## src/rtl/uart_tx_mmio_if.sv

```systemverilog
// Core MMIO write bus into the UART transmitter plus its serial line and status outputs.
// Master drives the held address/data pair; slave returns the line and FIFO status.
interface uart_tx_mmio_if #(
    parameter int FIFO_DEPTH = 16
);
    localparam int CNT_W = $clog2(FIFO_DEPTH) + 1;

    logic [15:0]      mmio_out_addr;
    logic [7:0]       mmio_out;
    logic             uart_tx;
    logic             tx_busy;
    logic             fifo_full;
    logic [CNT_W-1:0] fifo_count;
    logic             overflow;

    modport master (
        output mmio_out_addr, mmio_out,
        input  uart_tx, tx_busy, fifo_full, fifo_count, overflow
    );

    modport slave (
        input  mmio_out_addr, mmio_out,
        output uart_tx, tx_busy, fifo_full, fifo_count, overflow
    );
endinterface

```

## src/rtl/uart_tx_mmio.sv

```systemverilog
// MMIO-fed 8N1 UART transmitter: a new address/data pair at UART_ADDR enqueues one byte.
// Line falls two cycles after the write; a full FIFO with no pop drops the write and sets sticky overflow.
module uart_tx_mmio #(
    parameter int          CLK_HZ     = 27000000,
    parameter int          BAUD       = 115200,
    parameter logic [15:0] UART_ADDR  = 16'hFF01,
    parameter int          FIFO_DEPTH = 16
) (
    input  logic           clock,
    input  logic           reset,
    uart_tx_mmio_if.slave  bus
);
    localparam int DIVISOR = CLK_HZ / BAUD;
    localparam int BAUD_W  = $clog2(DIVISOR);
    localparam int PTR_W   = $clog2(FIFO_DEPTH);
    localparam int CNT_W   = PTR_W + 1;

    localparam logic [BAUD_W-1:0] BAUD_LAST = BAUD_W'(DIVISOR - 1);
    localparam logic [CNT_W-1:0]  CNT_FULL  = CNT_W'(FIFO_DEPTH);

    typedef enum logic [1:0] {IDLE, START, DATA, STOP} state_t;

    state_t            state_q, state_d;
    logic [BAUD_W-1:0] baud_q, baud_d;
    logic [2:0]        bit_q, bit_d;
    logic [7:0]        shift_q, shift_d;
    logic [PTR_W-1:0]  rd_ptr_q, rd_ptr_d;
    logic [PTR_W-1:0]  wr_ptr_q, wr_ptr_d;
    logic [CNT_W-1:0]  count_q, count_d;
    logic [15:0]       prev_addr_q, prev_addr_d;
    logic [7:0]        prev_data_q, prev_data_d;
    logic              uart_tx_q, uart_tx_d;
    logic              tx_busy_q, tx_busy_d;
    logic              fifo_full_q, fifo_full_d;
    logic              overflow_q, overflow_d;

    logic [7:0]        mem_q [FIFO_DEPTH];

    logic              wr_evt_vld;
    logic              push_vld;
    logic              pop_vld;
    logic              fifo_empty;
    logic              baud_end;
    logic [7:0]        wr_dat;

    always_comb begin
        state_d     = state_q;
        baud_d      = baud_q;
        bit_d       = bit_q;
        shift_d     = shift_q;
        rd_ptr_d    = rd_ptr_q;
        wr_ptr_d    = wr_ptr_q;
        pop_vld     = 1'b0;
        wr_dat      = bus.mmio_out;
        prev_addr_d = bus.mmio_out_addr;
        prev_data_d = bus.mmio_out;

        // The bus has no strobe: a write is a change of the held pair while pointing at UART_ADDR.
        wr_evt_vld = (bus.mmio_out_addr == UART_ADDR) &&
                     ((prev_addr_q != UART_ADDR) || (prev_data_q != bus.mmio_out));
        fifo_empty = (count_q == '0);
        baud_end   = (baud_q == BAUD_LAST);

        unique case (state_q)
            IDLE: begin
                if (!fifo_empty) begin
                    pop_vld = 1'b1;
                    shift_d = mem_q[rd_ptr_q];
                    baud_d  = '0;
                    state_d = START;
                end
            end
            START: begin
                if (baud_end) begin
                    baud_d  = '0;
                    bit_d   = 3'd0;
                    state_d = DATA;
                end else begin
                    baud_d = baud_q + BAUD_W'(1);
                end
            end
            DATA: begin
                if (baud_end) begin
                    baud_d = '0;
                    if (bit_q == 3'd7) begin
                        state_d = STOP;
                    end else begin
                        bit_d = bit_q + 3'd1;
                    end
                end else begin
                    baud_d = baud_q + BAUD_W'(1);
                end
            end
            STOP: begin
                if (baud_end) begin
                    baud_d = '0;
                    // Chain straight into the next start bit so queued bytes leave with no idle gap.
                    if (!fifo_empty) begin
                        pop_vld = 1'b1;
                        shift_d = mem_q[rd_ptr_q];
                        state_d = START;
                    end else begin
                        state_d = IDLE;
                    end
                end else begin
                    baud_d = baud_q + BAUD_W'(1);
                end
            end
            default: state_d = IDLE;
        endcase

        push_vld   = wr_evt_vld && (!fifo_full_q || pop_vld);
        overflow_d = overflow_q || (wr_evt_vld && fifo_full_q && !pop_vld);

        if (pop_vld) begin
            rd_ptr_d = rd_ptr_q + PTR_W'(1);
        end
        if (push_vld) begin
            wr_ptr_d = wr_ptr_q + PTR_W'(1);
        end
        count_d     = count_q + CNT_W'(push_vld) - CNT_W'(pop_vld);
        fifo_full_d = (count_d == CNT_FULL);

        // Line level is derived from the next state so the pin itself comes straight off a flop.
        unique case (state_d)
            START:   uart_tx_d = 1'b0;
            DATA:    uart_tx_d = shift_d[bit_d];
            default: uart_tx_d = 1'b1;
        endcase
        tx_busy_d = (state_d != IDLE) || (count_d != '0);
    end

    always_ff @(posedge clock) begin
        if (reset) begin
            state_q     <= IDLE;
            baud_q      <= '0;
            bit_q       <= 3'd0;
            shift_q     <= 8'h00;
            rd_ptr_q    <= '0;
            wr_ptr_q    <= '0;
            count_q     <= '0;
            prev_addr_q <= 16'h0000;
            prev_data_q <= 8'h00;
            uart_tx_q   <= 1'b1;
            tx_busy_q   <= 1'b0;
            fifo_full_q <= 1'b0;
            overflow_q  <= 1'b0;
        end else begin
            state_q     <= state_d;
            baud_q      <= baud_d;
            bit_q       <= bit_d;
            shift_q     <= shift_d;
            rd_ptr_q    <= rd_ptr_d;
            wr_ptr_q    <= wr_ptr_d;
            count_q     <= count_d;
            prev_addr_q <= prev_addr_d;
            prev_data_q <= prev_data_d;
            uart_tx_q   <= uart_tx_d;
            tx_busy_q   <= tx_busy_d;
            fifo_full_q <= fifo_full_d;
            overflow_q  <= overflow_d;
        end
    end

    always_ff @(posedge clock) begin
        if (push_vld && !reset) begin
            mem_q[wr_ptr_q] <= wr_dat;
        end
    end

    assign bus.uart_tx    = uart_tx_q;
    assign bus.tx_busy    = tx_busy_q;
    assign bus.fifo_full  = fifo_full_q;
    assign bus.fifo_count = count_q;
    assign bus.overflow   = overflow_q;

endmodule
```

## src/flat_wrapper.sv

```systemverilog
// flat-port wrapper written by rule: the top's interface ports become plain ports
module uart_tx_mmio_flat 
#(
    parameter int          CLK_HZ     = 27000000,
    parameter int          BAUD       = 115200,
    parameter logic [15:0] UART_ADDR  = 16'hFF01,
    parameter int          FIFO_DEPTH = 16
)
  (clock, reset, bus_mmio_out_addr, bus_mmio_out, bus_uart_tx, bus_tx_busy, bus_fifo_full, bus_fifo_count, bus_overflow);
  uart_tx_mmio_if #(.FIFO_DEPTH(FIFO_DEPTH)) bus_i ();
  input  logic clock;
  input  logic reset;
  input wire logic [$bits(bus_i.mmio_out_addr)-1:0] bus_mmio_out_addr;
  input wire logic [$bits(bus_i.mmio_out)-1:0] bus_mmio_out;
  output wire logic [$bits(bus_i.uart_tx)-1:0] bus_uart_tx;
  output wire logic [$bits(bus_i.tx_busy)-1:0] bus_tx_busy;
  output wire logic [$bits(bus_i.fifo_full)-1:0] bus_fifo_full;
  output wire logic [$bits(bus_i.fifo_count)-1:0] bus_fifo_count;
  output wire logic [$bits(bus_i.overflow)-1:0] bus_overflow;
  assign bus_i.mmio_out_addr = bus_mmio_out_addr;
  assign bus_i.mmio_out = bus_mmio_out;
  assign bus_uart_tx = bus_i.uart_tx;
  assign bus_tx_busy = bus_i.tx_busy;
  assign bus_fifo_full = bus_i.fifo_full;
  assign bus_fifo_count = bus_i.fifo_count;
  assign bus_overflow = bus_i.overflow;
  uart_tx_mmio #(.CLK_HZ(CLK_HZ), .BAUD(BAUD), .UART_ADDR(UART_ADDR), .FIFO_DEPTH(FIFO_DEPTH)) u_core (.clock(clock), .reset(reset), .bus(bus_i));
endmodule
```

## config.mk

```make
export PLATFORM = asap7
export DESIGN_NAME = uart_tx_mmio_flat
export DESIGN_NICKNAME = d
export VERILOG_FILES = /design/src/rtl/uart_tx_mmio_if.sv /design/src/rtl/uart_tx_mmio.sv /design/src/flat_wrapper.sv
export SDC_FILE = /design/constraint.sdc
export NUM_CORES = 1
export LEC_CHECK = 0
export BUFFER_PORTS_ARGS = -buffer_cell BUFx3_ASAP7_75t_R
export CAP_MARGIN = 20
export CORE_MARGIN = 3
export CORE_UTILIZATION = 60
export CORNER = TC
export CTS_BUF_LIST = BUFx2_ASAP7_75t_R BUFx4_ASAP7_75t_R BUFx8_ASAP7_75t_R
export DETAILED_ROUTE_END_ITERATION = 7
export MAX_ROUTING_LAYER = M5
export PLACE_DENSITY = 0.91
export SLEW_MARGIN = 30
export SYNTH_ARGS = -nofsm -noshare
export SYNTH_HDL_FRONTEND = slang
export SYNTH_SLANG_ARGS = --single-unit
export TNS_END_PERCENT = 30
```

## constraint.sdc

```tcl
# times in ps, capacitances in fF
create_clock -name clock -period 634 [get_ports clock]
set_input_delay 63.4 -clock clock [delete_from_list [all_inputs] [get_ports clock]]
set_output_delay 63.4 -clock clock [all_outputs]
set_load 0.5 [all_outputs]
```

==> results of run 1 <==
-- sequential cells by signal, summed over array words and instances (netlist names), 4 cells and up, named ones only --
| name | count |
|---|---|
| u_core.mem_q | 128 |
| u_core.prev_addr_q | 16 |
| u_core.baud_q | 8 |
| u_core.prev_data_q | 8 |
| u_core.shift_q | 8 |
| u_core.bus.fifo_count | 5 |
| u_core.rd_ptr_q | 4 |
| u_core.wr_ptr_q | 4 |
-- per-layer routing --
metal | part of all wire | track usage
M7 | 0 | -
M6 | 0 | -
M5 | 0.035 | 0.0196
M4 | 0.090 | 0.0160
M3 | 0.50 | 0.130
M2 | 0.37 | 0.143
-- kinds of logic after synthesis --
family | Yosys count
buf+inv | 134
simple gates | 362
fa+ha+maj | 1
compound gates | 279
xor+xnor | 20
flops | 194
-- worst paths after layout --
| kind | depth (start not counted) | slack (ps) | end |
|---|---|---|---|
| worst max-delay path | 13 | 122 | u_core.bus.tx_busy |
| worst min-delay path | 2 | 8 | u_core.prev_addr_q[8] |
| worst max register to register | 13 | 122 | u_core.bus.tx_busy |
| worst min register to register | 2 | 64 | u_core.shift_q[3] |
-- synthesized netlist by cell type (all sizes together) (11+ instances only) --
master / n
OA211: 19
BUF: 83
XOR2: 11
AO21: 55
AOI21: 12
OR2: 13
AND2: 82
OR3: 18
OR5: 20
AND3: 20
NOR2: 13
NAND2: 174
AO22: 14
DFFHQN: 194
OA21: 143
INV: 51
-- through the flow --
stage / std cells / hold slack [ps] / power [mW] / worst slack, ps
after floorplan: 990 / 62.5 / 0.667 / 169
after global placement: 1051 / 63.8 / 0.692 / 128
after detailed placement: 1051 / 64.6 / 0.695 / 120
after CTS: 1098 / 5.94 / 0.963 / 123
after global routing: 1100 / 2.03 / 0.995 / 107
final: 1100 / 7.79 / 0.970 / 122
-- cell type report --
| cell class | instances | share of cell area |
|---|---|---|
| inverters | 51 | 0.0172 |
| well taps | 108 | 0.0224 |
| flip-flops and latches | 194 | 0.402 |
| multi-input cells | 662 | 0.472 |
| clock buffers | 17 | 0.0206 |
| repair buffers | 53 | 0.0332 |
| clock inverters | 15 | 0.0326 |
-- power groups by stage --
stage	Sequential (mW)	Combinational [mW]	Clock, mW
6_report	0.413	0.278	0.279
5_1_grt	0.414	0.290	0.291
4_1_cts	0.413	0.270	0.280
3_5_place_dp	0.428	0.267	0
3_3_place_gp	0.427	0.265	0
2_1_floorplan	0.423	0.244	0
-- worst reg2reg max path: cells and delay by family (launching register included) --
kind	cells	stage delay, ps
and+or+nand+nor	4	128
xor gates and xnor gates	3	122
AOI/OAI and AO/OA	3	102
DFF	1	74
buffers and inverters	2	39
adders and majority gates	1	37
-- repair_timing --
| item | 4_1_cts | 5_1_grt |
|---|---|---|
| hold buffers | 15 | 0 |
| hold endpoints to repair | 15 | 0 |
| setup endpoints to repair | 0 | 0 |
==> results.ini, run 1 <==
[worst_setup_path]
cp_max_fo=12
cpPeakStageDelay_ps=74
worst-setup-path-type=reg -> reg
crit_path_frequent_cell=XNOR2x2
crit_family=simple AND/OR/NAND/NOR gates
startpoint=u_core.baud_q[0]
critPathRequiredTime_ps=707
slowest_stage=DFFHQNx1
start_kind=flip-flop
r2r_start=u_core.baud_q[0]
arrival_ps=585
crit_buf_inv=2
crit_chain=INVx1 > AND4x1 > AO31x2 > AND2x2 > XNOR2x2 > OA211x2 > FAx1 > XNOR2x2 > XNOR2x2 > NAND2x1 > INVx1 > NAND3x1 > OA31x2
end_kind=flip-flop

[global_routing]
gr-total-overflow=0
grt_max_degree=73
grt_pass1_wl_um=3750
grtUsageTotal=0.0832
grt_pass1_vias=7743

[logic_synthesis]
synth_top_cell_area_share=0.418
synth_cell_types=37
synth_fp_nets=1017
synthFlopType=DFFHQNx1
yosys_warnings=1
synth_comb_area_leader=simple AND/OR/NAND/NOR gates
async_flop_share=0
synth_seq_cells=194
synth_area_leaders=DFFHQNx1, NAND2x1, OA21x2
yosys.area_share.simple=0.242
avgSynthCellArea_um2=0.137
yosysTopAreaCell=DFFHQNx1
synthAdderAreaFrac=0.00151
syn-cell-area_um2=135
synth_xor_area_frac=0.0237
synth_cells=990
synth_compound_area_frac=0.224
seq_area_frac_synth=0.418

[power]
power_density_mw_per_mm2=6880
seqPwrFrac=0.426
p_sw_mw=0.337
leakage_nw=137
peakVddDrop_v=0.00307
switching_share=0.347
p_comb_frac=0.287
clock_power_share=0.288
p_int_mw=0.633

[cells_and_area]
multi_input_area_um2=66.5
most-common-layout-cells=DFFHQNx1, NAND2x1, OA21x2, AND2x2, AO21x1
final_nets=1006
layout_commonest_cell=DFFHQNx1
nFillCells=949
antennaDiodeCount=0
areaGrowthSynthToFinish_pct=4.03
seq_area_um2=56.6
final_util=0.646
drive_gt1_frac=0.382
final_area_um2=141

[timing]
layout_min_cycle_time_ps=512
fmax_mhz=1950
hold_viol=0
clock_skew_ps=9.15
slew_headroom=0.221
drv_slew=0
fin_setup_tns_ps=0
worstMarginPinSlew_ps=249
period_share=0.808
rsz0062_at_grt=false
setup_violations=0

[clocking]
cts_setup_buffers=0
cts_resized=0
cts_tree=done
cts_buffer_depth=2
path_clk_slew_ps=23
clk_latency_ps=85
cts-htree-levels=4
root_buffer=BUFx4
cts_sinks=194
cts_made_buffers=17

[detailed_routing]
vias=8361
ant_nets=0
drtIter0Drc=187
m3_length_um=1160
wl_m4_um=208
viasPerCell=7.60
drc=0
wirelength_m2_um=867
totalWireLength_um=2310
wl_per_cell_um=2.10
first_pass_iters=4

[die]
core_um2=218
die_w_um=21.0
io_pins=35
die_y_um=21.0
initial_core_util=0.621
fp-row-count=54
die-area_um2=442

[placement]
gp_congestion=0.604
hpwl_um=1520
place_area_um2=132
portBuffers=34

[worst_hold_path]
holdCritStartpoint=bus_mmio_out_addr[8]
min_path_type=in -> reg

[job]
drv_cap=0

[status]
status=completed

Note: power is estimated with default switching activity, not from simulation.
==> run 2, diff against run 1 <==
==> constraint.sdc (replaced) <==
# times in ps, capacitances in fF
create_clock -name clock -period 500 [get_ports clock]
set_input_delay 50 -clock clock [delete_from_list [all_inputs] [get_ports clock]]
set_output_delay 50 -clock clock [all_outputs]
set_load 0.5 [all_outputs]
==> results.ini, run 2 (synthesis results as in run 1) <==
[worst_setup_path]
end_kind=flip-flop
worst-setup-path-type=reg -> reg
startpoint=u_core.baud_q[5]
r2r_start=u_core.baud_q[5]
cp_max_fo=4  ; -8
arrival_ps=560  ; -25 ps
start_kind=flip-flop
critPathRequiredTime_ps=573  ; -134 ps

[timing]
slew_headroom=0.367  ; +0.147
finalWorstSetupSlack_ps=12.6  ; -109 ps
fmax_mhz=2050  ; +5.1%
rsz0062_at_grt=false
fin_setup_tns_ps=0  ; unchanged
period_share=0.975  ; +0.167
layout_min_cycle_time_ps=487  ; -24.8 ps
clock_skew_ps=9.02  ; -0.123 ps
hold_viol=0  ; unchanged
worstMarginPinSlew_ps=202  ; -46.9 ps
drv_slew=0  ; unchanged
timing.hold.ws_ps=5.49  ; -2.30 ps
setup_violations=0  ; unchanged

[cells_and_area]
top_register=u_core.mem_q
layout_commonest_cell=DFFHQNx1
nFillCells=920  ; -3.1%
largest_register_ffs=128  ; unchanged
final_nets=1048  ; +4.2%
drive_gt1_frac=0.407  ; +0.0251
antennaDiodeCount=0  ; unchanged
areaGrowthSynthToFinish_pct=5.40
final_util=0.654  ; +0.00849
largestRegisters=u_core.mem_q (128), u_core.prev_addr_q (16)
final_area_um2=143  ; +1.3%
most-common-layout-cells=DFFHQNx1, NAND2x1, OA21x2, AND2x2, BUFx3

[clocking]
cts_buffer_depth=2  ; unchanged
cts_made_buffers=17  ; unchanged
cts_resized=0  ; unchanged
cts_tree=done
clk_latency_ps=85  ; about the same
path_clk_slew_ps=23  ; about the same
root_buffer=BUFx4
cts_sinks=194  ; unchanged
cts-htree-levels=4  ; unchanged

[detailed_routing]
drtIter0Drc=182  ; -2.7%
viasPerCell=7.56  ; -0.49%
vias=8638  ; +3.3%
first_pass_iters=4  ; unchanged
ant_nets=0  ; unchanged
totalWireLength_um=2510  ; +8.3%
wl_per_cell_um=2.20  ; +4.4%
drc=0  ; unchanged

[worst_hold_path]
holdCritStartpoint=bus_mmio_out_addr[0]
min_path_type=in -> reg

[status]
status=completed

[die]
core_um2=218  ; unchanged
fp-row-count=54  ; unchanged
die_y_um=21.0  ; unchanged
io_pins=35  ; unchanged
die_w_um=21.0  ; unchanged
initial_core_util=0.621  ; unchanged
die-area_um2=442  ; unchanged

[global_routing]
grt_pass1_vias=7839  ; +1.2%
grtUsageTotal=0.0861  ; +0.00283
grt_pass1_wl_um=3870  ; +3.3%
gr-total-overflow=0  ; unchanged
grt_max_degree=73  ; unchanged

[placement]
portBuffers=34  ; unchanged
gp_congestion=0.599  ; -0.80%
pre_cts_slack_ps=24.6  ; -95.2 ps
hpwl_um=1610  ; +6.0%
place_area_um2=134  ; +2.0%

[power]
peakVddDrop_v=0.00378  ; +23%
power_density_mw_per_mm2=8580  ; +25%
leakage_nw=142  ; +3.5%

[job]
drv_cap=0  ; unchanged

## run 2: changes by cell type in the layout (fill, tap and decap cells not counted), moves of 2 or more
cell | before | now
BUFx2 | 15 | 30
BUFx3 | 36 | 64
INVx5 | 1 | 4
CKINVDCx9p33 | 2 | 0
## run 2: cell type report
cell class,instances,area (µm²),share of cell area
well taps,108,3.15,0.0221
clock inverters,15,3.19,0.0224
flip-flops and latches,194,56.6,0.397
multi-input cells,662,66.5,0.466
clock buffers,17,2.90,0.0203
inverters,51,2.42,0.0170
repair buffers,95,7.93,0.0556
## run 2: timing repair
| action | CTS | global route |
|---|---|---|
| setup buffers | 0 | 0 |
| hold endpoints to repair | 16 | 9 |
| hold buffers | 21 | 9 |
| setup endpoints to repair | 0 | 0 |
## run 2: final timing paths
path,end,slack [ps],cells after the start
worst max-delay path,u_core.bus.tx_busy,13,13
worst min-delay path,u_core.prev_addr_q[0],5,3
worst max register to register,u_core.bus.tx_busy,13,13
worst min register to register,u_core.mem_q[4][4],65,2
## run 2: critical path, cell delays in order, from the launching register on
cell,delay (ps)
DFFHQNx1,64
INVx1,18
AND4x1,50
AO31x2,36
AND2x2,28
XNOR2x2,39
OA211x2,41
FAx1,40
XNOR2x2,39
XNOR2x2,39
NAND2x1,12
INVx1,17
NAND3x1,22
OA31x2,28
## run 2: power by group
| group | leakage (nW) | switching (mW) | internal, mW |
|---|---|---|---|
| clock network | 6.51 | 0.196 | 0.136 |
| logic | 93.7 | 0.205 | 0.165 |
| registers | 42.0 | 0.0217 | 0.500 |
## run 2: layer usage
metal  global-route usage  vias up  routed length, µm
M1                      -     3401                  -
M2                  0.144     4718                909
M3                  0.141      461               1300
M4                 0.0167       58                227
M5                 0.0157        0                 67
M6                      -        0                  0
M7                      -        -                  0
## run 2: stage by stage
stage	power [mW]	instances
after global routing	1.25	1142
after global placement	0.894	1080
final	1.22	1142
after CTS	1.22	1133
after floorplan	0.846	990
after detailed placement	0.898	1080
==> run 3, diff against run 2 <==
--- a/config.mk
+++ b/config.mk
@@ -8,12 +8,12 @@
 export BUFFER_PORTS_ARGS = -buffer_cell BUFx3_ASAP7_75t_R
 export CAP_MARGIN = 20
 export CORE_MARGIN = 3
-export CORE_UTILIZATION = 60
+export CORE_UTILIZATION = 57
 export CORNER = TC
 export CTS_BUF_LIST = BUFx2_ASAP7_75t_R BUFx4_ASAP7_75t_R BUFx8_ASAP7_75t_R
 export DETAILED_ROUTE_END_ITERATION = 7
 export MAX_ROUTING_LAYER = M5
-export PLACE_DENSITY = 0.91
+export PLACE_DENSITY = 0.9
 export SLEW_MARGIN = 30
 export SYNTH_ARGS = -nofsm -noshare
 export SYNTH_HDL_FRONTEND = slang
==> constraint.sdc (replaced) <==
# times in ps, capacitances in fF
create_clock -name clock -period 396 [get_ports clock]
set_input_delay 39.6 -clock clock [delete_from_list [all_inputs] [get_ports clock]]
set_output_delay 39.6 -clock clock [all_outputs]
set_load 0.5 [all_outputs]
==> results.ini, run 3 (synthesis results as in run 1) <==
[status]
status=complete, but fails checks
violations=negative setup slack

[clocking]
cts-htree-levels=4  ; unchanged
path_clk_slew_ps=28  ; +5 ps
cts_made_buffers=17  ; unchanged
cts_tree=done
cts_sinks=194  ; unchanged
clk_latency_ps=85  ; about the same
root_buffer=BUFx4
cts_buffer_depth=2  ; unchanged

[worst_setup_path]
arrival_ps=494  ; -66 ps
cp_max_fo=2  ; -2
start_kind=flip-flop
startpoint=u_core.baud_q[0]
critPathRequiredTime_ps=468  ; -105 ps
r2r_start=u_core.baud_q[0]
end_kind=flip-flop
worst-setup-path-type=reg -> reg

[timing]
slew_headroom=0.667  ; +0.299
period_share=1.07  ; +0.0912
layout_min_cycle_time_ps=422  ; -65.2 ps
fin_setup_tns_ps=-48.0  ; -48.0 ps
finalWorstSetupSlack_ps=-26.1  ; -38.8 ps
setup_violations=2  ; +2
drv_slew=0  ; unchanged
hold_viol=0  ; unchanged
fmax_mhz=2370  ; +15%
worstMarginPinSlew_ps=107  ; -95.8 ps
clock_skew_ps=8.68  ; -0.344 ps
rsz0062_at_grt=true

[die]
die_y_um=21.4  ; +1.9%
core_um2=232  ; +6.3%
io_pins=35  ; unchanged
initial_core_util=0.584  ; -0.0369
fp-row-count=56  ; +3.7%
die-area_um2=458  ; +3.8%
die_w_um=21.4  ; +1.9%

[cells_and_area]
areaGrowthSynthToFinish_pct=10.6
final_area_um2=150  ; +4.9%
final_cells=1200  ; +5.1%
largestRegisters=u_core.mem_q (128), u_core.prev_addr_q (16)
largest_register_ffs=128  ; unchanged
most-common-layout-cells=DFFHQNx1, NAND2x1, OA21x2, BUFx3, AND2x2
antennaDiodeCount=0  ; unchanged
drive_gt1_frac=0.438  ; +0.0313
final_nets=1102  ; +5.2%
final_util=0.646  ; -0.00848
top_register=u_core.mem_q
layout_commonest_cell=DFFHQNx1

[global_routing]
grtUsageTotal=0.0882  ; +0.00216
grt_pass1_wl_um=4120  ; +6.4%
gr-total-overflow=0  ; unchanged
gr-usage-m3=0.147  ; +0.00545
grt_max_degree=35  ; -52%
use_m4=0.0182  ; +0.00152
grt_use_m2=0.145  ; +0.000761
top_usage_layer=M3
grt_pass1_vias=8282  ; +5.7%

[placement]
place_area_um2=140  ; +4.2%
hpwl_um=1710  ; +6.2%
portBuffers=34  ; unchanged
placed_cells=1133  ; +4.9%
gp_congestion=0.605  ; +1.1%

[detailed_routing]
wl_per_cell_um=2.17  ; -1.2%
vias=8963  ; +3.8%
drc=0  ; unchanged
viasPerCell=7.47  ; -1.3%
drtIter0Drc=254  ; +40%
ant_nets=0  ; unchanged
first_pass_iters=4  ; unchanged
totalWireLength_um=2600  ; +3.9%

[power]
power_mw=1.63  ; +33%
leakage_nw=156  ; +9.5%
power_density_mw_per_mm2=10900  ; +27%
peakVddDrop_v=0.00486  ; +29%

[job]
drv_cap=0  ; unchanged

[worst_hold_path]
holdCritStartpoint=bus_mmio_out_addr[14]
min_path_type=in -> reg

==> run 3: cell count changes in the layout (fill, tap and decap cells not counted), sizes merged <==
cell / before / now
BUF: 112 / 166
CKINVDC: 7 / 10
INV: 59 / 56
==> run 3: worst paths after layout <==
kind / to / slack [ps] / depth (start not counted)
worst max register to register: u_core.bus.fifo_full / -26 / 13
worst min register to register: u_core.shift_q[3] / 64 / 2
worst max-delay path: u_core.bus.fifo_full / -26 / 13
worst min-delay path: u_core.prev_addr_q[14] / 5 / 4
==> run 3: worst max-delay path, stage by stage, from the launching register on <==
cell and delay, ps:
DFFHQNx1 57, INVx1 17, AND4x2 39, AO31x2 27, AND2x4 21, XNOR2x2 35
OA211x2 40, FAx1 30, BUFx3 28, NOR2x1 9, AO32x1 32, XNOR2x2 31
AND2x4 19, AND4x1 27
==> run 3: cell type report <==
cell class              count  area, µm²
clock buffers              17       2.90
well taps                 112       3.27
flip-flops and latches    194       56.6
clock inverters            15       4.14
fillers                   976       82.1
repair buffers            149       13.8
multi-input cells         662       66.6
inverters                  51       2.43
==> run 3: timing repair <==
action / in CTS / in global routing
pin swaps: 9 / 0
hold buffers: 32 / 1
setup buffers: 2 / 0
hold endpoints to repair: 18 / 1
cloned: 0 / 0
endpoints found under the setup margin: 4 / 3
resized for setup: 2 / 0
==> run 3: power by group <==
part | internal (mW) | switching (mW)
clock | 0.180 | 0.269
combinational | 0.255 | 0.271
sequential | 0.631 | 0.0250
total | 1.07 | 0.565
==> run 3: through the flow <==
step,hold WS [ps],setup WS (ps)
finish,5.31,-26.1
global route,2.74,-36.5
global placement,63.1,-34.5
floorplan,46.6,-57.3
CTS,0.0384,-25.3
detailed placement,63.5,-44.4
==> run 3: layer usage <==
metal	share of wire	vias up	wire [µm]
M1	-	3509	-
M2	0.35	4899	923
M3	0.53	487	1380
M4	0.089	68	231
M5	0.027	0	70
M6	0	0	0
M7	0	-	0
